Note: the PDK is modified. The flow below ran on IHP SG13G2 with a modified .lib file, in which the cells' delays, pin capacitances and power were randomly rescaled. The results are therefore not those of the original IHP SG13G2. The other PDK files (.lef, .gds, wire RC) are unchanged.

===== config.mk =====
export PLATFORM = ihp-sg13g2
export DESIGN_NAME = ac_table_loader_flat
export DESIGN_NICKNAME = d
export VERILOG_FILES = /design/src/rtl/ac_table_loader_if.sv /design/src/rtl/ac_table_loader.sv /design/src/flat_wrapper.sv
export SDC_FILE = /design/constraint.sdc
export NUM_CORES = 1
export LEC_CHECK = 0
export BUFFER_PORTS_ARGS = -buffer_cell sg13g2_buf_2
export CAP_MARGIN = 30
export CORE_MARGIN = 22
export CORE_UTILIZATION = 53
export CTS_CLUSTER_SIZE = 7
export DETAILED_ROUTE_END_ITERATION = 8
export LIB_FILES = /design/modified/sg13g2_stdcell_typ_1p20V_25C.lib
export PLACE_DENSITY = 0.88
export REMOVE_ABC_BUFFERS = 1
export SYNTH_ARGS = -nofsm -noshare
export SYNTH_HDL_FRONTEND = slang
export SYNTH_SLANG_ARGS = --single-unit

===== constraint.sdc =====
create_clock -name CLK -period 1.45 [get_ports CLK]
set_input_delay 0.29 -clock CLK [delete_from_list [all_inputs] [get_ports CLK]]
set_output_delay 0.29 -clock CLK [all_outputs]
set_load 0.01 [all_outputs]

===== src/rtl/ac_table_loader_if.sv =====
// Record-stream, RAM-write and status bundle between a host and ac_table_loader.
// The host drives START and the IN_* record fields; the loader drives everything else.
interface ac_table_loader_if;
    logic        START;
    logic        IN_VALID;
    logic        IN_READY;
    logic        IN_KIND;
    logic [7:0]  IN_STATE;
    logic [3:0]  IN_CHARA;
    logic [7:0]  IN_NEXT;
    logic        IN_LAST;
    logic        GOTO_WE;
    logic [11:0] GOTO_WADDR;
    logic [7:0]  GOTO_WDATA;
    logic        FAIL_WE;
    logic [11:0] FAIL_WADDR;
    logic [7:0]  FAIL_WDATA;
    logic        BUSY;
    logic        DONE;
    logic        ERR;
    logic [12:0] GOTO_CNT;
    logic [8:0]  FAIL_CNT;

    modport master (
        output START, IN_VALID, IN_KIND, IN_STATE, IN_CHARA, IN_NEXT, IN_LAST,
        input  IN_READY, GOTO_WE, GOTO_WADDR, GOTO_WDATA, FAIL_WE, FAIL_WADDR,
               FAIL_WDATA, BUSY, DONE, ERR, GOTO_CNT, FAIL_CNT
    );

    modport slave (
        input  START, IN_VALID, IN_KIND, IN_STATE, IN_CHARA, IN_NEXT, IN_LAST,
        output IN_READY, GOTO_WE, GOTO_WADDR, GOTO_WDATA, FAIL_WE, FAIL_WADDR,
               FAIL_WDATA, BUSY, DONE, ERR, GOTO_CNT, FAIL_CNT
    );
endinterface


===== src/rtl/ac_table_loader.sv =====
// Writes Aho-Corasick goto/failure tables from a record stream, all outputs registered.
// Define AC_LOADER_CLEAR_EN to add the default-fill sweep (CLEAR state) before each load.
module ac_table_loader #(
    parameter logic [7:0] MAX_STATE = 8'd255,
    parameter logic [7:0] NO_TRANS  = 8'hFF
) (
    input logic          CLK,
    input logic          RST,
    ac_table_loader_if.slave bus
);
    typedef enum logic [1:0] {
        S_IDLE  = 2'd0,
        S_LOAD  = 2'd2,
        S_DONE  = 2'd3
`ifdef AC_LOADER_CLEAR_EN
        , S_CLEAR = 2'd1
`endif
    } state_t;

    state_t      state_q, state_d;
    logic        in_ready_q, in_ready_d;
    logic        busy_q, busy_d;
    logic        done_q, done_d;
    logic        err_q, err_d;
    logic        goto_we_q, goto_we_d;
    logic [11:0] goto_waddr_q, goto_waddr_d;
    logic [7:0]  goto_wdata_q, goto_wdata_d;
    logic        fail_we_q, fail_we_d;
    logic [11:0] fail_waddr_q, fail_waddr_d;
    logic [7:0]  fail_wdata_q, fail_wdata_d;
    logic [12:0] goto_cnt_q, goto_cnt_d;
    logic [8:0]  fail_cnt_q, fail_cnt_d;
`ifdef AC_LOADER_CLEAR_EN
    // Bit 12 marks "address 4095 already issued" so the exit cycle comes after the last write.
    logic [12:0] sweep_q, sweep_d;
`else
    logic [7:0]  unused_no_trans;
    assign unused_no_trans = NO_TRANS;
`endif

    // A negative margin (borrow out) means the field exceeds MAX_STATE.
    logic [8:0] st_margin, nx_margin;
    logic       rec_bad;
    assign st_margin = {1'b0, MAX_STATE} - {1'b0, bus.IN_STATE};
    assign nx_margin = {1'b0, MAX_STATE} - {1'b0, bus.IN_NEXT};
    assign rec_bad   = st_margin[8] | nx_margin[8];

    always_comb begin
        state_d      = state_q;
        err_d        = err_q;
        goto_we_d    = 1'b0;
        goto_waddr_d = goto_waddr_q;
        goto_wdata_d = goto_wdata_q;
        fail_we_d    = 1'b0;
        fail_waddr_d = fail_waddr_q;
        fail_wdata_d = fail_wdata_q;
        goto_cnt_d   = goto_cnt_q;
        fail_cnt_d   = fail_cnt_q;
`ifdef AC_LOADER_CLEAR_EN
        sweep_d      = sweep_q;
`endif
        case (state_q)
            S_IDLE, S_DONE: begin
                if (bus.START) begin
                    err_d      = 1'b0;
                    goto_cnt_d = 13'd0;
                    fail_cnt_d = 9'd0;
`ifdef AC_LOADER_CLEAR_EN
                    // Address 0 is issued straight from the START cycle.
                    state_d      = S_CLEAR;
                    goto_we_d    = 1'b1;
                    goto_waddr_d = 12'd0;
                    goto_wdata_d = NO_TRANS;
                    fail_we_d    = 1'b1;
                    fail_waddr_d = 12'd0;
                    fail_wdata_d = 8'h00;
                    sweep_d      = 13'd1;
`else
                    state_d      = S_LOAD;
`endif
                end
            end
`ifdef AC_LOADER_CLEAR_EN
            S_CLEAR: begin
                if (sweep_q[12]) begin
                    state_d = S_LOAD;
                end else begin
                    goto_we_d    = 1'b1;
                    goto_waddr_d = sweep_q[11:0];
                    goto_wdata_d = NO_TRANS;
                    if (sweep_q[11:8] == 4'd0) begin
                        fail_we_d    = 1'b1;
                        fail_waddr_d = {4'b0, sweep_q[7:0]};
                        fail_wdata_d = 8'h00;
                    end
                    sweep_d = sweep_q + 13'd1;
                end
            end
`endif
            S_LOAD: begin
                if (bus.IN_VALID && in_ready_q) begin
                    if (rec_bad) begin
                        err_d = 1'b1;
                    end else if (!bus.IN_KIND) begin
                        goto_we_d    = 1'b1;
                        goto_waddr_d = {bus.IN_STATE, bus.IN_CHARA};
                        goto_wdata_d = bus.IN_NEXT;
                        if (goto_cnt_q != 13'd4096) goto_cnt_d = goto_cnt_q + 13'd1;
                    end else begin
                        fail_we_d    = 1'b1;
                        fail_waddr_d = {4'b0, bus.IN_STATE};
                        fail_wdata_d = bus.IN_NEXT;
                        if (fail_cnt_q != 9'd256) fail_cnt_d = fail_cnt_q + 9'd1;
                    end
                    if (bus.IN_LAST) state_d = S_DONE;
                end
            end
            default: state_d = S_IDLE;
        endcase

        // Status flags follow the next state so they line up with the state register.
        in_ready_d = (state_d == S_LOAD);
        done_d     = (state_d == S_DONE);
        busy_d     = (state_d == S_LOAD);
`ifdef AC_LOADER_CLEAR_EN
        if (state_d == S_CLEAR) busy_d = 1'b1;
`endif
    end

    always_ff @(posedge CLK) begin
        if (RST) begin
            state_q      <= S_IDLE;
            in_ready_q   <= 1'b0;
            busy_q       <= 1'b0;
            done_q       <= 1'b0;
            err_q        <= 1'b0;
            goto_we_q    <= 1'b0;
            goto_waddr_q <= 12'd0;
            goto_wdata_q <= 8'd0;
            fail_we_q    <= 1'b0;
            fail_waddr_q <= 12'd0;
            fail_wdata_q <= 8'd0;
            goto_cnt_q   <= 13'd0;
            fail_cnt_q   <= 9'd0;
`ifdef AC_LOADER_CLEAR_EN
            sweep_q      <= 13'd0;
`endif
        end else begin
            state_q      <= state_d;
            in_ready_q   <= in_ready_d;
            busy_q       <= busy_d;
            done_q       <= done_d;
            err_q        <= err_d;
            goto_we_q    <= goto_we_d;
            goto_waddr_q <= goto_waddr_d;
            goto_wdata_q <= goto_wdata_d;
            fail_we_q    <= fail_we_d;
            fail_waddr_q <= fail_waddr_d;
            fail_wdata_q <= fail_wdata_d;
            goto_cnt_q   <= goto_cnt_d;
            fail_cnt_q   <= fail_cnt_d;
`ifdef AC_LOADER_CLEAR_EN
            sweep_q      <= sweep_d;
`endif
        end
    end

    assign bus.IN_READY   = in_ready_q;
    assign bus.BUSY       = busy_q;
    assign bus.DONE       = done_q;
    assign bus.ERR        = err_q;
    assign bus.GOTO_WE    = goto_we_q;
    assign bus.GOTO_WADDR = goto_waddr_q;
    assign bus.GOTO_WDATA = goto_wdata_q;
    assign bus.FAIL_WE    = fail_we_q;
    assign bus.FAIL_WADDR = fail_waddr_q;
    assign bus.FAIL_WDATA = fail_wdata_q;
    assign bus.GOTO_CNT   = goto_cnt_q;
    assign bus.FAIL_CNT   = fail_cnt_q;
endmodule

===== src/flat_wrapper.sv =====
// flat-port wrapper written by rule: the top's interface ports become plain ports
module ac_table_loader_flat 
#(
    parameter logic [7:0] MAX_STATE = 8'd255,
    parameter logic [7:0] NO_TRANS  = 8'hFF
)
  (CLK, RST, bus_START, bus_IN_VALID, bus_IN_KIND, bus_IN_STATE, bus_IN_CHARA, bus_IN_NEXT, bus_IN_LAST, bus_IN_READY, bus_GOTO_WE, bus_GOTO_WADDR, bus_GOTO_WDATA, bus_FAIL_WE, bus_FAIL_WADDR, bus_FAIL_WDATA, bus_BUSY, bus_DONE, bus_ERR, bus_GOTO_CNT, bus_FAIL_CNT);
  ac_table_loader_if bus_i ();
  input logic CLK;
  input logic RST;
  input wire logic [$bits(bus_i.START)-1:0] bus_START;
  input wire logic [$bits(bus_i.IN_VALID)-1:0] bus_IN_VALID;
  input wire logic [$bits(bus_i.IN_KIND)-1:0] bus_IN_KIND;
  input wire logic [$bits(bus_i.IN_STATE)-1:0] bus_IN_STATE;
  input wire logic [$bits(bus_i.IN_CHARA)-1:0] bus_IN_CHARA;
  input wire logic [$bits(bus_i.IN_NEXT)-1:0] bus_IN_NEXT;
  input wire logic [$bits(bus_i.IN_LAST)-1:0] bus_IN_LAST;
  output wire logic [$bits(bus_i.IN_READY)-1:0] bus_IN_READY;
  output wire logic [$bits(bus_i.GOTO_WE)-1:0] bus_GOTO_WE;
  output wire logic [$bits(bus_i.GOTO_WADDR)-1:0] bus_GOTO_WADDR;
  output wire logic [$bits(bus_i.GOTO_WDATA)-1:0] bus_GOTO_WDATA;
  output wire logic [$bits(bus_i.FAIL_WE)-1:0] bus_FAIL_WE;
  output wire logic [$bits(bus_i.FAIL_WADDR)-1:0] bus_FAIL_WADDR;
  output wire logic [$bits(bus_i.FAIL_WDATA)-1:0] bus_FAIL_WDATA;
  output wire logic [$bits(bus_i.BUSY)-1:0] bus_BUSY;
  output wire logic [$bits(bus_i.DONE)-1:0] bus_DONE;
  output wire logic [$bits(bus_i.ERR)-1:0] bus_ERR;
  output wire logic [$bits(bus_i.GOTO_CNT)-1:0] bus_GOTO_CNT;
  output wire logic [$bits(bus_i.FAIL_CNT)-1:0] bus_FAIL_CNT;
  assign bus_i.START = bus_START;
  assign bus_i.IN_VALID = bus_IN_VALID;
  assign bus_i.IN_KIND = bus_IN_KIND;
  assign bus_i.IN_STATE = bus_IN_STATE;
  assign bus_i.IN_CHARA = bus_IN_CHARA;
  assign bus_i.IN_NEXT = bus_IN_NEXT;
  assign bus_i.IN_LAST = bus_IN_LAST;
  assign bus_IN_READY = bus_i.IN_READY;
  assign bus_GOTO_WE = bus_i.GOTO_WE;
  assign bus_GOTO_WADDR = bus_i.GOTO_WADDR;
  assign bus_GOTO_WDATA = bus_i.GOTO_WDATA;
  assign bus_FAIL_WE = bus_i.FAIL_WE;
  assign bus_FAIL_WADDR = bus_i.FAIL_WADDR;
  assign bus_FAIL_WDATA = bus_i.FAIL_WDATA;
  assign bus_BUSY = bus_i.BUSY;
  assign bus_DONE = bus_i.DONE;
  assign bus_ERR = bus_i.ERR;
  assign bus_GOTO_CNT = bus_i.GOTO_CNT;
  assign bus_FAIL_CNT = bus_i.FAIL_CNT;
  ac_table_loader #(.MAX_STATE(MAX_STATE), .NO_TRANS(NO_TRANS)) u_core (.CLK(CLK), .RST(RST), .bus(bus_i));
endmodule

===== ihp-sg13g2_excerpts/config.mk =====
# Excerpt of ihp-sg13g2/config.mk
# A value set with ?= is a default, which the design's own settings replace.
export DONT_USE_CELLS += \
sg13g2_lgcp_1 \
sg13g2_sighold \
sg13g2_slgcp_1 \
sg13g2_dfrbp_2
export IO_PLACER_V ?= Metal2
export IO_PLACER_H ?= Metal3
export MIN_ROUTING_LAYER    ?= Metal2
export MAX_ROUTING_LAYER    ?= Metal5

===== ihp-sg13g2_excerpts/tech.lef =====
# Excerpt of ihp-sg13g2/lef/sg13g2_tech.lef
LAYER Metal2
  TYPE ROUTING ;
  DIRECTION VERTICAL ;
  PITCH 0.48 ;
  WIDTH 0.20 ;
END Metal2
LAYER Metal3
  TYPE ROUTING ;
  DIRECTION HORIZONTAL ;
  PITCH 0.42 ;
  WIDTH 0.20 ;
END Metal3
LAYER Metal4
  TYPE ROUTING ;
  DIRECTION VERTICAL ;
  PITCH 0.48 ;
  WIDTH 0.20 ;
END Metal4
LAYER Metal5
  TYPE ROUTING ;
  DIRECTION HORIZONTAL ;
  PITCH 0.42 ;
  WIDTH 0.20 ;
END Metal5
# Excerpt of ihp-sg13g2/lef/sg13g2_stdcell.lef
SITE CoreSite
  CLASS CORE ;
  SIZE 0.48 BY 3.78 ;
END CoreSite

===== ihp-sg13g2_excerpts/setRC.tcl =====
# Excerpt of ihp-sg13g2/setRC.tcl
# kohm/um and pF/um, for estimates until the routed wires are extracted.
set_layer_rc -layer Metal2 -resistance 2.53519E-03 -capacitance 1.69121E-04
set_layer_rc -layer Metal3 -resistance 1.54329E-03 -capacitance 1.82832E-04
set_layer_rc -layer Metal4 -resistance 6.31424E-04 -capacitance 1.66454E-04
set_layer_rc -layer Metal5 -resistance 6.84051E-04 -capacitance 8.57431E-05
set_wire_rc -signal -resistance 2.07259E-03 -capacitance 1.73072E-04
set_wire_rc -clock -resistance 2.48603E-03 -capacitance 1.44812E-04

===== ihp-sg13g2_excerpts/modified/cells.lib =====
/* modified .lib: these are not the original PDK's values */
/* Excerpt of the modified library that the flow read. It holds, for a selection of cell families,
   the type with the most total area after synthesis (run 1). It also covers part of the worst setup
   path after layout (run 1). Some of that path's arcs have their delay table, with only the index
   points near the path's slews and loads. Further tables are examples, with their first few index
   points only. Other cells, attributes and tables are omitted. */
/* /design/modified/sg13g2_stdcell_typ_1p20V_25C.lib (modified) */
library (sg13g2_stdcell_typ_1p20V_25C) {
  delay_model : table_lookup;
  capacitive_load_unit (1,pf);
  leakage_power_unit : "1pW";
  time_unit : "1ns";
  voltage_unit : "1V";
  nom_voltage : 1.2;
  power_lut_template (POWER_7x7ds1) {
    variable_1 : input_transition_time;
    variable_2 : total_output_net_capacitance;
  }
  lu_table_template (TIMING_DELAY_7x7ds1) {
    variable_1 : input_net_transition;
    variable_2 : total_output_net_capacitance;
  }
  power_lut_template (passive_POWER_7x1ds1) {
    variable_1 : input_transition_time;
  }
  cell (sg13g2_a21oi_1) {
    area : 9.072;
    cell_leakage_power : 228.954;
    pin (Y) {
      direction : "output";
      function : "!((A1*A2)+B1)";
      max_capacitance : 0.3;
      timing () {
        related_pin : "A1";
        timing_sense : negative_unate;
        timing_type : combinational;
        cell_fall (TIMING_DELAY_7x7ds1) {
          index_1 ("0.0186, 0.0966");
          index_2 ("0.001, 0.0234");
          values ( \
            "0.0485693, 0.165161", \
            "0.0844181, 0.216833" \
          );
        }
      }
      internal_power () {
        related_pin : "B1";
        rise_power (POWER_7x7ds1) {
          index_1 ("0.0186, 0.0966");
          index_2 ("0.001, 0.0234, 0.039");
          values ( \
            "0.00205045, 0.00245955, 0.00242181", \
            "0.0019961, 0.00223201, 0.00227592" \
          );
        }
      }
    }
    pin (A1) {
      direction : "input";
      capacitance : 0.00289336;
    }
    pin (A2) {
      direction : "input";
      capacitance : 0.00292751;
    }
    pin (B1) {
      direction : "input";
      capacitance : 0.00276316;
    }
  }
  cell (sg13g2_and2_1) {
    area : 9.072;
    cell_leakage_power : 239.441;
    pin (X) {
      direction : "output";
      function : "(A*B)";
      max_capacitance : 0.3;
      timing () {
        related_pin : "A";
        timing_sense : positive_unate;
        timing_type : combinational;
        cell_rise (TIMING_DELAY_7x7ds1) {
          index_1 ("0.0186, 0.0966, 0.174");
          index_2 ("0.0234, 0.039");
          values ( \
            "0.116171, 0.153755", \
            "0.144691, 0.18221", \
            "0.163568, 0.201281" \
          );
        }
      }
    }
    pin (A) {
      direction : "input";
      capacitance : 0.00259341;
    }
    pin (B) {
      direction : "input";
      capacitance : 0.00258684;
    }
  }
  cell (sg13g2_buf_1) {
    area : 7.2576;
    cell_leakage_power : 168.785;
    pin (X) {
      direction : "output";
      function : "A";
      max_capacitance : 0.3;
      timing () {
        related_pin : "A";
        timing_sense : positive_unate;
        timing_type : combinational;
        cell_rise (TIMING_DELAY_7x7ds1) {
          index_1 ("0.0186, 0.0966, 0.174");
          index_2 ("0.001, 0.0234, 0.039");
          values ( \
            "0.0392637, 0.0910989, 0.125524", \
            "0.0655497, 0.11789, 0.152371", \
            "0.0819925, 0.134915, 0.169331" \
          );
        }
      }
    }
    pin (A) {
      direction : "input";
      capacitance : 0.00183335;
    }
  }
  cell (sg13g2_dfrbpq_1) {
    area : 48.9888;
    cell_leakage_power : 821.931;
    pin (Q) {
      direction : "output";
      function : "IQ";
      max_capacitance : 0.3;
      timing () {
        related_pin : "CLK";
        timing_sense : non_unate;
        timing_type : rising_edge;
        cell_fall (TIMING_DELAY_7x7ds1) {
          index_1 ("0.0186, 0.0966");
          index_2 ("0.0234, 0.039");
          values ( \
            "0.236303, 0.275416", \
            "0.278944, 0.318211" \
          );
        }
      }
    }
    pin (CLK) {
      direction : "input";
      capacitance : 0.00285277;
      internal_power () {
        rise_power (passive_POWER_7x1ds1) {
          index_1 ("0.0186, 0.0966, 0.174");
          values ( \
            "0.0135876, 0.0131124, 0.0131449" \
          );
        }
      }
    }
    pin (D) {
      direction : "input";
      capacitance : 0.00146221;
    }
    pin (RESET_B) {
      direction : "input";
      capacitance : 0.00523926;
    }
    ff (IQ,IQN) {
      clear : "RESET_B'";
      clocked_on : "CLK";
      next_state : "D";
    }
  }
  cell (sg13g2_inv_1) {
    area : 5.4432;
    cell_leakage_power : 128.527;
    pin (Y) {
      direction : "output";
      function : "!(A)";
      max_capacitance : 0.3;
    }
    pin (A) {
      direction : "input";
      capacitance : 0.00306817;
    }
  }
  cell (sg13g2_inv_2) {
    area : 7.2576;
    pin (Y) {
      direction : "output";
      function : "!(A)";
      max_capacitance : 0.6;
      timing () {
        related_pin : "A";
        timing_sense : negative_unate;
        timing_type : combinational;
        cell_rise (TIMING_DELAY_7x7ds1) {
          index_1 ("0.0966, 0.174");
          index_2 ("0.001, 0.0468, 0.078");
          values ( \
            "0.0467923, 0.176135, 0.238659", \
            "0.0574438, 0.222546, 0.292573" \
          );
        }
      }
    }
    pin (A) {
      direction : "input";
      capacitance : 0.00607212;
    }
  }
  cell (sg13g2_mux2_1) {
    area : 18.144;
    cell_leakage_power : 554.263;
    pin (X) {
      direction : "output";
      function : "(!S*A0)+(S*A1)";
      max_capacitance : 0.3;
      timing () {
        related_pin : "A0";
        timing_sense : positive_unate;
        timing_type : combinational;
        cell_rise (TIMING_DELAY_7x7ds1) {
          index_1 ("0.0186, 0.0966");
          index_2 ("0.001, 0.0234, 0.039");
          values ( \
            "0.0956479, 0.181146, 0.234887", \
            "0.138643, 0.224544, 0.278402" \
          );
        }
      }
    }
    pin (A0) {
      direction : "input";
      capacitance : 0.00311422;
    }
    pin (A1) {
      direction : "input";
      capacitance : 0.00323076;
    }
    pin (S) {
      direction : "input";
      capacitance : 0.00565635;
    }
  }
  cell (sg13g2_nand2_1) {
    area : 7.2576;
    cell_leakage_power : 168.178;
    pin (Y) {
      direction : "output";
      function : "!(A*B)";
      max_capacitance : 0.3;
      internal_power () {
        related_pin : "B";
        rise_power (POWER_7x7ds1) {
          index_1 ("0.0186, 0.0966, 0.174");
          index_2 ("0.001, 0.0234, 0.039");
          values ( \
            "0.00161125, 0.00173311, 0.00171273", \
            "0.00148524, 0.00162067, 0.00162496", \
            "0.00158133, 0.00156973, 0.00160038" \
          );
        }
      }
    }
    pin (A) {
      direction : "input";
      capacitance : 0.0034054;
    }
    pin (B) {
      direction : "input";
      capacitance : 0.00351418;
    }
  }
  cell (sg13g2_nand2b_1) {
    area : 9.072;
    pin (Y) {
      direction : "output";
      function : "!(!A_N*B)";
      max_capacitance : 0.3;
      timing () {
        related_pin : "B";
        timing_sense : negative_unate;
        timing_type : combinational;
        cell_fall (TIMING_DELAY_7x7ds1) {
          index_1 ("0.0966, 0.174");
          index_2 ("0.001, 0.0234");
          values ( \
            "0.0581106, 0.159568", \
            "0.0716546, 0.188889" \
          );
        }
      }
    }
    pin (A_N) {
      direction : "input";
      capacitance : 0.00264577;
    }
    pin (B) {
      direction : "input";
      capacitance : 0.00356994;
    }
  }
  cell (sg13g2_nand2b_2) {
    area : 14.5152;
    pin (Y) {
      direction : "output";
      function : "!(!A_N*B)";
      max_capacitance : 0.6;
      timing () {
        related_pin : "A_N";
        timing_sense : positive_unate;
        timing_type : combinational;
        cell_fall (TIMING_DELAY_7x7ds1) {
          index_1 ("0.0966, 0.174, 0.3294");
          index_2 ("0.001, 0.0468");
          values ( \
            "0.116268, 0.215299", \
            "0.141112, 0.241363", \
            "0.177849, 0.280457" \
          );
        }
      }
    }
    pin (A_N) {
      direction : "input";
      capacitance : 0.00259562;
    }
    pin (B) {
      direction : "input";
      capacitance : 0.00662648;
    }
  }
  cell (sg13g2_nor2_1) {
    area : 7.2576;
    cell_leakage_power : 149.262;
    pin (Y) {
      direction : "output";
      function : "!(A+B)";
      max_capacitance : 0.3;
    }
    pin (A) {
      direction : "input";
      capacitance : 0.0026758;
    }
    pin (B) {
      direction : "input";
      capacitance : 0.00256877;
    }
  }
  cell (sg13g2_nor2_2) {
    area : 10.8864;
    pin (Y) {
      direction : "output";
      function : "!(A+B)";
      max_capacitance : 0.3;
      timing () {
        related_pin : "A";
        timing_sense : negative_unate;
        timing_type : combinational;
        cell_rise (TIMING_DELAY_7x7ds1) {
          index_1 ("0.0966, 0.174");
          index_2 ("0.001, 0.0234");
          values ( \
            "0.0840557, 0.183443", \
            "0.0999511, 0.215378" \
          );
        }
      }
    }
    pin (A) {
      direction : "input";
      capacitance : 0.00510692;
    }
    pin (B) {
      direction : "input";
      capacitance : 0.0049318;
    }
  }
  cell (sg13g2_o21ai_1) {
    area : 9.072;
    cell_leakage_power : 144.37;
    pin (Y) {
      direction : "output";
      function : "!((A1+A2)*B1)";
      max_capacitance : 0.3;
      timing () {
        related_pin : "A1";
        timing_sense : negative_unate;
        timing_type : combinational;
        cell_rise (TIMING_DELAY_7x7ds1) {
          index_1 ("0.0186, 0.0966");
          index_2 ("0.001, 0.0234, 0.039");
          values ( \
            "0.0574837, 0.192319, 0.284646", \
            "0.0819995, 0.220188, 0.312758" \
          );
        }
      }
    }
    pin (A1) {
      direction : "input";
      capacitance : 0.00377614;
    }
    pin (A2) {
      direction : "input";
      capacitance : 0.00374147;
    }
    pin (B1) {
      direction : "input";
      capacitance : 0.00359479;
    }
  }
  cell (sg13g2_or2_1) {
    area : 9.072;
    cell_leakage_power : 202.215;
    pin (X) {
      direction : "output";
      function : "(A+B)";
      max_capacitance : 0.3;
      timing () {
        related_pin : "A";
        timing_sense : positive_unate;
        timing_type : combinational;
        cell_rise (TIMING_DELAY_7x7ds1) {
          index_1 ("0.0186, 0.0966");
          index_2 ("0.001, 0.0234, 0.039");
          values ( \
            "0.057494, 0.124788, 0.169089", \
            "0.095401, 0.163229, 0.207584" \
          );
        }
      }
    }
    pin (A) {
      direction : "input";
      capacitance : 0.00222187;
    }
    pin (B) {
      direction : "input";
      capacitance : 0.00206741;
    }
  }
  cell (sg13g2_tiehi) {
    area : 7.2576;
    cell_leakage_power : 88.2605;
    pin (L_HI) {
      direction : "output";
      function : "1";
    }
  }
  cell (sg13g2_xnor2_1) {
    area : 14.5152;
    cell_leakage_power : 299.941;
    pin (Y) {
      direction : "output";
      function : "!(A^B)";
      max_capacitance : 0.3;
      timing () {
        related_pin : "A";
        timing_sense : non_unate;
        timing_type : combinational;
        cell_rise (TIMING_DELAY_7x7ds1) {
          index_1 ("0.0186, 0.0966, 0.174");
          index_2 ("0.001, 0.0234");
          values ( \
            "0.0603797, 0.206921", \
            "0.090951, 0.242627", \
            "0.109942, 0.273467" \
          );
        }
      }
    }
    pin (A) {
      direction : "input";
      capacitance : 0.00601532;
    }
    pin (B) {
      direction : "input";
      capacitance : 0.00544449;
    }
  }
}

(results with the modified .lib)
* After elaboration in Yosys (flattened, before gate mapping)
Cells that the tools add are included.
** Word-level totals
- Flip-flop bits (word level) :: 65
- Bits of input ports :: 26
- Word-level logic and storage cells :: 67
** Cells by class
- Add/subtract/negate cells :: 4
- Equality and inequality tests :: 14
- Mux-type cells :: 22
- Bitwise operators :: 5
- Reduce and logical (&&, ||, !) cells :: 10
** Operator list (number)
- 13-bit 2-to-1 mux :: 5
- 9-bit 2-to-1 mux :: 5
- 13-bit one-hot mux with 2 select lines :: 1
- 9-bit one-hot mux with 2 select lines :: 1
- 8-bit by 8-bit subtractor with 9-bit output (first input constant) :: 2
- 13-bit by 1-bit adder with 13-bit output (second input constant) :: 1
- 13-bit != test (second input constant) :: 1
- 4-bit AND reduction :: 3
- 6-bit AND reduction :: 2
- 9-bit by 1-bit adder with 9-bit output (second input constant) :: 1
- 9-bit != test (second input constant) :: 1
- 2-bit == test (second input constant) :: 4
- 2-bit by 1-bit != test with 1-bit output (second input constant) :: 4
- 2-bit != test (second input constant) :: 4
- 2-bit 2-to-1 mux :: 3
- 1-bit 2-to-1 mux :: 5
- 1-bit inverter :: 4
- 2-bit one-hot mux with 2 select lines :: 1
- 4-bit OR reduction :: 1
- 2-bit logical NOT :: 1
- 1-bit one-hot mux with 2 select lines :: 1
- 2-bit nonzero test :: 1
- 2-bit OR reduction :: 1
- 1-bit logical AND :: 1
- 1-bit OR :: 1

* Depth between registers and ports, before layout
Gate-level depths: netlist (run 1).
- Word-level depth :: 6
- Gate-level depth with buffers :: 8
- Depth with buffers taken out :: 7

* Least setup slack after synthesis (run 1)
Ideal clock, no wire load.
- Kind :: register -> register
- Start :: reg u_core.state_q[0]
- End :: reg u_core.goto_cnt_q[5] (netlist: u_core.bus.GOTO_CNT[5])
- Setup time :: 135 ps
- Data arrival time :: 1101 ps
- Required time :: 1315 ps
- Slack :: 214 ps
- Stages on the path, launching flop included :: 7
- Clock period less this slack :: 1236 ps
- Path through :: dfrbpq_1 -> buf_16 -> xnor2_1 -> nand2_2 -> a21oi_2 -> nand3_1 -> mux2_1
** Between the ends
- Cells in the longest elaborated chain, start to end :: 4
- Elaborated cells on any way between the ends :: 12
** RTL lines
- start, declared :: line ac_table_loader.sv:20 : state_t state_q, state_d;
- start signal, assigned :: line ac_table_loader.sv:149 : state_q <= state_d;
- 2-bit == test or 2-bit logical NOT (tied branches) :: line ac_table_loader.sv:62 : case (state_q)
- 2-bit OR reduction :: line ac_table_loader.sv:62
- 2-bit != test (no line) or 2-bit nonzero test (tied branches)
- 6-bit AND reduction (no line)
- end signal, assigned :: line ac_table_loader.sv:160 : goto_cnt_q <= goto_cnt_d;
- end, declared :: line ac_table_loader.sv:31 : logic [12:0] goto_cnt_q, goto_cnt_d;
Several ways; a longest one is shown, not always the timed one.
A chain may end at the register's enable or synchronous reset.

* Final worst setup path (run 1)
- Start :: reg u_core.state_q[0]
- End :: reg u_core.fail_cnt_q[6] (netlist: u_core.bus.FAIL_CNT[6])
** Between the ends
- Cells in the longest elaborated chain, start to end :: 4
- Elaborated cells on any way between the ends :: 12
** RTL lines
- 2-bit == test or 2-bit logical NOT (tied branches) :: line ac_table_loader.sv:62
- 2-bit OR reduction :: line ac_table_loader.sv:62
- 2-bit != test (no line) or 2-bit nonzero test (tied branches)
- 6-bit AND reduction (no line)
- end signal, assigned :: line ac_table_loader.sv:161 : fail_cnt_q <= fail_cnt_d;
- end, declared :: line ac_table_loader.sv:32 : logic [8:0] fail_cnt_q, fail_cnt_d;
Several ways; a longest one is shown, not always the timed one.

* Cells and area after synthesis (run 1), for the excerpt's cell types
** Cells by type
- dfrbpq_1 :: number 64, total area 3135.3 µm²
- nand2_1 :: number 84, total area 609.6 µm²
- a21oi_1 :: number 55, total area 499.0 µm²
- buf_1 :: number 23, total area 166.9 µm²
- nor2_1 :: number 19, total area 137.9 µm²
- o21ai_1 :: number 12, total area 108.9 µm²
- mux2_1 :: number 4, total area 72.6 µm²
- xnor2_1 :: number 5, total area 72.6 µm²
- inv_1 :: number 12, total area 65.3 µm²
- and2_1 :: number 7, total area 63.5 µm²
- nand2b_1 :: number 7, total area 63.5 µm²
- nor2_2 :: number 2, total area 21.8 µm²
- or2_1 :: number 2, total area 18.1 µm²
- nand2b_2 :: number 1, total area 14.5 µm²
- inv_2 :: number 1, total area 7.3 µm²
- tiehi :: number 1, total area 7.3 µm²
- other types (19) :: number 53, total area 633.1 µm²
- total :: number 352, total area 5697.1 µm²

* Slew, load and delay along the final worst setup path (run 1)
With extracted wires. A load is pins plus wire; the timer also models wire resistance, so a delay can differ from the table's value at that load.
** Start of the path
- Kind :: register -> register
- Clock arrival at the launching flip-flop :: 0.2313 ns
** Arcs
- dfrbpq_1 :: pins CLK->Q, edge in and out rise->fall, wire delay to the input 0.0000 ns, input transition 0.0237 ns, load 0.0343 pF, cell delay 0.2663 ns
- nand2b_2 :: pins A_N->Y, edge in and out fall->fall, wire delay to the input 0.0002 ns, input transition 0.1247 ns, load 0.0279 pF, cell delay 0.1836 ns
- nor2_2 :: pins A->Y, edge in and out fall->rise, wire delay to the input 0.0002 ns, input transition 0.1064 ns, load 0.0154 pF, cell delay 0.1510 ns
- nand2b_1 :: pins B->Y, edge in and out rise->fall, wire delay to the input 0.0002 ns, input transition 0.1136 ns, load 0.0157 pF, cell delay 0.1296 ns
- inv_2 :: pins A->Y, edge in and out fall->rise, wire delay to the input 0.0002 ns, input transition 0.1036 ns, load 0.0208 pF, cell delay 0.1051 ns
- and2_1 :: pins A->X, edge in and out rise->rise, wire delay to the input 0.0001 ns, input transition 0.0869 ns, load 0.0251 pF, cell delay 0.1451 ns
- a21oi_1 :: pins A1->Y, edge in and out rise->fall, wire delay to the input 0.0003 ns, input transition 0.0945 ns, load 0.0057 pF, cell delay 0.1111 ns
- a21oi_1 :: pins B1->Y, edge in and out fall->rise, wire delay to the input 0.0001 ns, input transition 0.0778 ns, load 0.0038 pF, cell delay 0.1012 ns
** End of the path
- Data arrival time :: 1.4254 ns
- Required time :: 1.5290 ns
- Slack :: 0.1036 ns

(results with the modified .lib)
==> impl_metrics.json, run 1 <==
{
  "fin_crit_sh_pct": 92.9,
  "vias": 2824,
  "route.metal4.wl_um": 310,
  "start_util_pct": 54.1,
  "vias_per_cell": 5.37,
  "hold_slack_ns": 0.237,
  "nWellTaps": 0,
  "yosysWarnings": 1,
  "slew_violations": 0,
  "drv_cap": 0,
  "finalCriticalPeriod_ns": 1.35,
  "gp_congestion": 0.552,
  "placement.io_buffers": 89,
  "drtAntennaViolNets": 0,
  "cpPeakStageDelay_ns": 0.27,
  "rows": 27,
  "grt_overflow_total": 0,
  "ys_ff_latch": 64,
  "clock_path_buffers": 2,
  "ctsHtreeMaxLevel": 4,
  "crit_slowest_cell": "dfrbpq_1",
  "netlist_area_mm2": 0.00570,
  "dieWidth_um": 148,
  "r2r-start": "u_core.state_q[0]$_SDFF_PP0_",
  "crit_arrival_ns": 1.43,
  "clkSinkCount": 64,
  "violations": "max-fanout violations",
  "fmax_mhz": 743,
  "setup_tns_ns": 0,
  "setup_viol": 0,
  "syn_inst": 352,
  "drv_fanout": 1,
  "min-delay-start": "bus_IN_CHARA[0]",
  "endpoint_kind": "flip-flop",
  "crit_required_ns": 1.53,
  "cts_tree": "built",
  "start_kind": "flip-flop",
  "n_antenna_cell": 0,
  "nets": 554,
  "io_pins": 94,
  "hold_viol": 0,
  "grt_pass1_wl_um": 19100,
  "holdPathStages": 3,
  "grt_max_degree": 17,
  "area_delta_synth_final_pct": 28.8,
  "yosysSeqAreaShare_pct": 55.0,
  "placed_cell_area_mm2": 0.00693,
  "path_delay_family": "simple AND/OR/NAND/NOR gates",
  "hp-class": "primary input to flip-flop",
  "wl_um": 12000,
  "finClkSkew_ns": 0.00259,
  "ir_drop_mv": 8.72,
  "root_buffer": "buf_4",
  "r2r_cells": 7,
  "powerDensity_mw_per_mm2": 598,
  "path_depth": 7,
  "cp_max_fo": 8,
  "fin_area_mm2": 0.00734,
  "antenna_found_initial": 0,
  "grt_usage_pct": 7.89,
  "crit_type": "flip-flop to flip-flop",
  "status": "complete, but fails checks",
  "power_leakage_nw": 369,
  "r2r-end": "u_core.bus.FAIL_CNT[6]$_SDFFE_PP0P_",
  "avgSynthCellArea_um2": 16.2,
  "final_cell_count_no_fill": 526,
  "fillerInstances": 530,
  "hold_end": "u_core.bus.GOTO_WADDR[0]$_SDFFE_PP0P_",
  "maxSlewHeadroom_pct": 85.5,
  "crit_buf_inv": 1,
  "regArea_mm2": 0.00314,
  "drc": 0,
  "drive_above_1_share_pct": 21.9,
  "cts_buffers": 17,
  "cts_resized": 0,
  "ys_types": 35,
  "dr.first_iter.drc_count": 141,
  "fp.coreArea_mm2": 0.0105,
  "worst-slew-pin-transition_ns": 0.365,
  "dp_hpwl_um": 9700,
  "worstPathCellList": "nand2b_2 > nor2_2 > nand2b_1 > inv_2 > and2_1 > a21oi_1 > a21oi_1",
  "dieArea_mm2": 0.0218,
  "reg2reg_slack_ns": 0.10,
  "crit_top_cell": "a21oi_1",
  "first_pass_iters": 4,
  "multi_input_area_mm2": 0.00222,
  "die_y_um": 148,
  "wl_metal2_um": 6390,
  "clock_latency_ns": 0.23,
  "wl_per_cell_um": 22.9,
  "grt_pass1_vias": 2908,
  "final_util_pct": 69.6,
  "clk_pin_slew_ns": 0.02,
  "metal3WireLength_um": 5350,
  "place_inst": 507
}
-- worst reg2reg max path, stage delays in order, from the launching register on --
cell      delay (ns)
dfrbpq_1        0.27
nand2b_2        0.18
nor2_2          0.15
nand2b_1        0.13
inv_2           0.11
and2_1          0.15
a21oi_1         0.11
a21oi_1         0.10
-- through the flow --
step	worst slack (ns)	power [W]
global placement	0.138	0.00316
CTS	0.103	0.00440
finish	0.104	0.00438
floorplan	-0.0357	0.00309
detailed placement	0.125	0.00317
global route	-0.00250	0.00451
-- Yosys cell counts (all sizes together) --
library cell / instances / area, um^2
a21o: 3 / 38.1
a21oi: 58 / 543
a221oi: 1 / 14.5
a22oi: 3 / 32.5
and2: 7 / 63.5
and3: 5 / 63.5
and4: 4 / 58.1
buf: 28 / 259
dfrbpq: 64 / 3140
inv: 13 / 72.6
mux2: 4 / 72.6
nand2: 85 / 621
nand2b: 8 / 78.0
nand3: 13 / 118
nand3b: 2 / 25.4
nand4: 5 / 54.4
nor2: 21 / 160
nor2b: 1 / 9.07
nor3: 3 / 27.2
nor4: 1 / 10.9
o21ai: 12 / 109
or2: 2 / 18.1
or3: 1 / 12.7
or4: 1 / 14.5
tiehi: 1 / 7.26
tielo: 1 / 7.26
xnor2: 5 / 72.6
-- cell type report --
class / count / share of cell area (%)
tie: 68 / 6.73
inverter: 13 / 0.989
timing repair buffer: 119 / 14.0
sequential: 64 / 42.7
clock buffer: 17 / 5.34
multi-input combinational: 245 / 30.2
-- state kept, by name (all words and copies together) (netlist names) --
name,cells
u_core.bus.FAIL_CNT,9
u_core.bus.IN_READY,1
u_core.bus.GOTO_WADDR,12
u_core.state_q,2
u_core.bus.GOTO_WE,1
u_core.bus.GOTO_CNT,13
u_core.bus.GOTO_WDATA,8
u_core.bus.ERR,1
u_core.bus.FAIL_WE,1
u_core.bus.FAIL_WADDR,8
u_core.bus.FAIL_WDATA,8
-- power by group --
part,internal [W],switching (W)
Sequential,0.00298,0.0000131
Combinational,0.0000522,0.000105
Clock,0.000781,0.000452
Total,0.00381,0.000570
-- per-layer routing --
metal	global-route usage [%]	vias up	part of all wire, %
Metal1	-	1504	-
Metal5	0	-	0
Metal3	12.3	70	44
Metal2	20.2	1250	53
Metal4	0.0214	0	2.6
-- worst max-delay path by stage --
| stage | end | startpoint |
|---|---|---|
| after floorplan | u_core.bus.GOTO_CNT[5]$_SDFFE_PP0P_ | u_core.state_q[0]$_SDFF_PP0_ |
| after global routing | u_core.bus.FAIL_CNT[6]$_SDFFE_PP0P_ | u_core.state_q[0]$_SDFF_PP0_ |
| after CTS | u_core.bus.FAIL_CNT[6]$_SDFFE_PP0P_ | u_core.state_q[0]$_SDFF_PP0_ |
| final | u_core.bus.FAIL_CNT[6]$_SDFFE_PP0P_ | u_core.state_q[0]$_SDFF_PP0_ |
| after global placement | u_core.bus.FAIL_CNT[3]$_SDFFE_PP0P_ | u_core.bus.FAIL_CNT[5]$_SDFFE_PP0P_ |
| after detailed placement | u_core.bus.FAIL_CNT[6]$_SDFFE_PP0P_ | u_core.state_q[0]$_SDFF_PP0_ |
-- logic make-up after synthesis --
kind of cell | synth area share (%)
AND/OR/NAND/NOR | 23.4
AO/OA/AOI/OAI | 12.9
flip-flops | 55.0
buffers and inverters | 5.83
XOR/XNOR | 1.27
multiplexers | 1.27
other | 0.255
-- placed cells by master (no fill, tap or decap), drive strengths merged --
cell type    n
a21o         3
a21oi       58
a221oi       1
a22oi        3
and2         7
and3         5
and4         4
buf        136
dfrbpq      64
inv         13
mux2         4
nand2       85
nand2b       8
nand3       13
nand3b       2
nand4        5
nor2        21
nor2b        1
nor3         3
nor4         1
o21ai       12
or2          2
or3          1
or4          1
tiehi       64
tielo        4
xnor2        5
-- what timing repair did --
| item | CTS | global route |
|---|---|---|
| setup endpoints to repair | 0 | 2 |
| hold buffers | 0 | 0 |
| endpoints found under the hold margin | 0 | 0 |
| setup buffers | 0 | 2 |
Power figures use the tool's default switching activity.
==> run 2, diff against run 1 <==
--- a/config.mk
+++ b/config.mk
@@ -7,6 +7,7 @@
 export LEC_CHECK = 0
 export BUFFER_PORTS_ARGS = -buffer_cell sg13g2_buf_2
 export CAP_MARGIN = 30
+export CORE_ASPECT_RATIO = 2
 export CORE_MARGIN = 22
 export CORE_UTILIZATION = 53
 export CTS_CLUSTER_SIZE = 7
(results with the modified .lib)
==> run 2 against run 1 <==
Net effect: the flow still finishes with violations (max-fanout violations); worst setup slack better by 0.013 ns; clock skew up 0.0019 ns; via count grew 1.4%; utilization rose by 3.7 points; global-route usage grew 0.15 points; critical path depth shrank 1; flip-flop and latch count unchanged; sequential share of layout area is 1.9 points lower; clock power increased by 72%; highest routed layer unchanged.
==> impl_metrics.json, run 2 (synthesis results as in run 1) <==
{
  "fin_crit_sh_pct": 91.9,
  "start_kind": "flip-flop",
  "maxSlewHeadroom_pct": 89.6,
  "ir_drop_mv": 10.4,
  "fmax_mhz": 750,
  "clk_pin_slew_ns": 0.02,
  "hold_viol": 0,
  "cts_buffers": 17,
  "min-delay-start": "bus_IN_NEXT[2]",
  "drc": 0,
  "reg2reg_slack_ns": 0.12,
  "cts_tree": "built",
  "finalCriticalPeriod_ns": 1.33,
  "antenna_found_initial": 0,
  "grt_overflow_total": 0,
  "hold_end": "u_core.bus.FAIL_WDATA[2]$_SDFFE_PP0P_",
  "clock_latency_ns": 0.20,
  "hold_slack_ns": 0.273,
  "start_util_pct": 54.4,
  "dieArea_mm2": 0.0224,
  "nets": 552,
  "ctsHtreeMaxLevel": 4,
  "grt_usage_pct": 8.04,
  "clkSinkCount": 64,
  "status": "complete, but fails checks",
  "fillerInstances": 494,
  "regArea_mm2": 0.00314,
  "r2r-end": "u_core.bus.GOTO_CNT[11]$_SDFFE_PP0P_",
  "first_pass_iters": 4,
  "violations": "max-fanout violations",
  "finClkSkew_ns": 0.00448,
  "hp-class": "primary input to flip-flop",
  "grt_pass1_vias": 2763,
  "drv_fanout": 1,
  "wl_um": 12600,
  "vias_per_cell": 5.46,
  "slew_violations": 0,
  "fp.coreArea_mm2": 0.0105,
  "layout.cells.most_common": "buf_2",
  "dr.first_iter.drc_count": 243,
  "drtAntennaViolNets": 0,
  "powerDensity_mw_per_mm2": 685,
  "root_buffer": "buf_8",
  "dp_hpwl_um": 9990,
  "n_antenna_cell": 0,
  "r2r_cells": 6,
  "power_leakage_nw": 354,
  "setup_viol": 0,
  "drive_above_1_share_pct": 22.7,
  "cp_max_fo": 8,
  "crit_type": "flip-flop to flip-flop",
  "nWellTaps": 0,
  "placement.io_buffers": 89,
  "layout_common_cells": "buf_2, nand2_1, dfrbpq_1, tiehi, a21oi_1",
  "gp_congestion": 0.538,
  "io_pins": 94,
  "multi_input_area_mm2": 0.00222,
  "totalPowerFinal_w": 0.00527,
  "area_delta_synth_final_pct": 34.9,
  "clock_path_buffers": 2,
  "rows": 38,
  "largest_reg_flops": 13,
  "holdPathStages": 3,
  "crit_arrival_ns": 1.38,
  "wl_per_cell_um": 24.0,
  "rsz0062_at_grt": "false",
  "endpoint_kind": "flip-flop",
  "r2r-start": "u_core.state_q[0]$_SDFF_PP0_",
  "vias": 2863,
  "die_y_um": 191,
  "dieWidth_um": 117,
  "crit_required_ns": 1.49,
  "drv_cap": 0,
  "grt_pass1_wl_um": 19000,
  "grt_max_degree": 17,
  "worst-slew-pin-transition_ns": 0.262
}
run 2: cell type report:
class                           count  area share, %
Clock buffer                       17           9.75
Tie cell                           68           6.42
Timing Repair Buffer              117           13.2
Sequential cell                    64           40.8
Inverter                           13          0.944
Multi-Input combinational cell    245           28.8
run 2: through the flow:
step           setup WS, ns  setup TNS (ns)  instance area [um^2]  instances  utilization, %
6_report              0.117               0                  7690        524            73.3
5_1_grt              0.0102               0                  7690        524            73.3
4_1_cts              0.0797               0                  7680        523            73.3
3_5_place_dp         0.0561               0                  6930        506            66.1
3_3_place_gp          0.147               0                  6930        506            66.1
2_1_floorplan       -0.0357         -0.0357                  5920        390               -
run 2: power breakdown:
part | switching (W) | total, W | internal, W
clock network | 0.000557 | 0.00211 | 0.00155
registers | 0.0000136 | 0.00300 | 0.00298
logic | 0.000107 | 0.000159 | 0.0000524
run 2: worst max-delay path, cell delays in order, from the launching register on:
cell and delay, ns:
dfrbpq_1 0.26, nand2b_2 0.18, or2_2 0.22, buf_1 0.12
a21oi_1 0.16, xnor2_1 0.13, nor2_1 0.11
run 2: how the worst max path moves through the flow:
| stage | slack [ns] | startpoint | to | cells after the start |
|---|---|---|---|---|
| finish | 0.12 | u_core.state_q[0]$_SDFF_PP0_ | u_core.bus.GOTO_CNT[11]$_SDFFE_PP0P_ | 6 |
| global placement | 0.15 | bus_IN_KIND | u_core.bus.GOTO_CNT[10]$_SDFFE_PP0P_ | 6 |
| CTS | 0.08 | u_core.state_q[0]$_SDFF_PP0_ | u_core.bus.GOTO_CNT[11]$_SDFFE_PP0P_ | 6 |
| global route | 0.01 | u_core.state_q[0]$_SDFF_PP0_ | u_core.bus.FAIL_CNT[7]$_SDFFE_PP0P_ | 7 |
| detailed placement | 0.06 | bus_IN_KIND | u_core.bus.GOTO_CNT[11]$_SDFFE_PP0P_ | 7 |
| floorplan | -0.04 | u_core.state_q[0]$_SDFF_PP0_ | u_core.bus.GOTO_CNT[5]$_SDFFE_PP0P_ | 5 |
run 2: per-layer routing:
metal / track usage (%) / wire length [um] / part of all wire, %
Metal2: 24.2 / 7770 / 62
Metal3: 9.70 / 4400 / 35
Metal4: 0.321 / 407 / 3.2
Metal5: 0 / 0 / 0
run 2: what timing repair did:
action	in CTS	in global routing
hold buffers	0	0
endpoints found under the setup margin	0	2
resized for setup	0	1
setup buffers	0	1
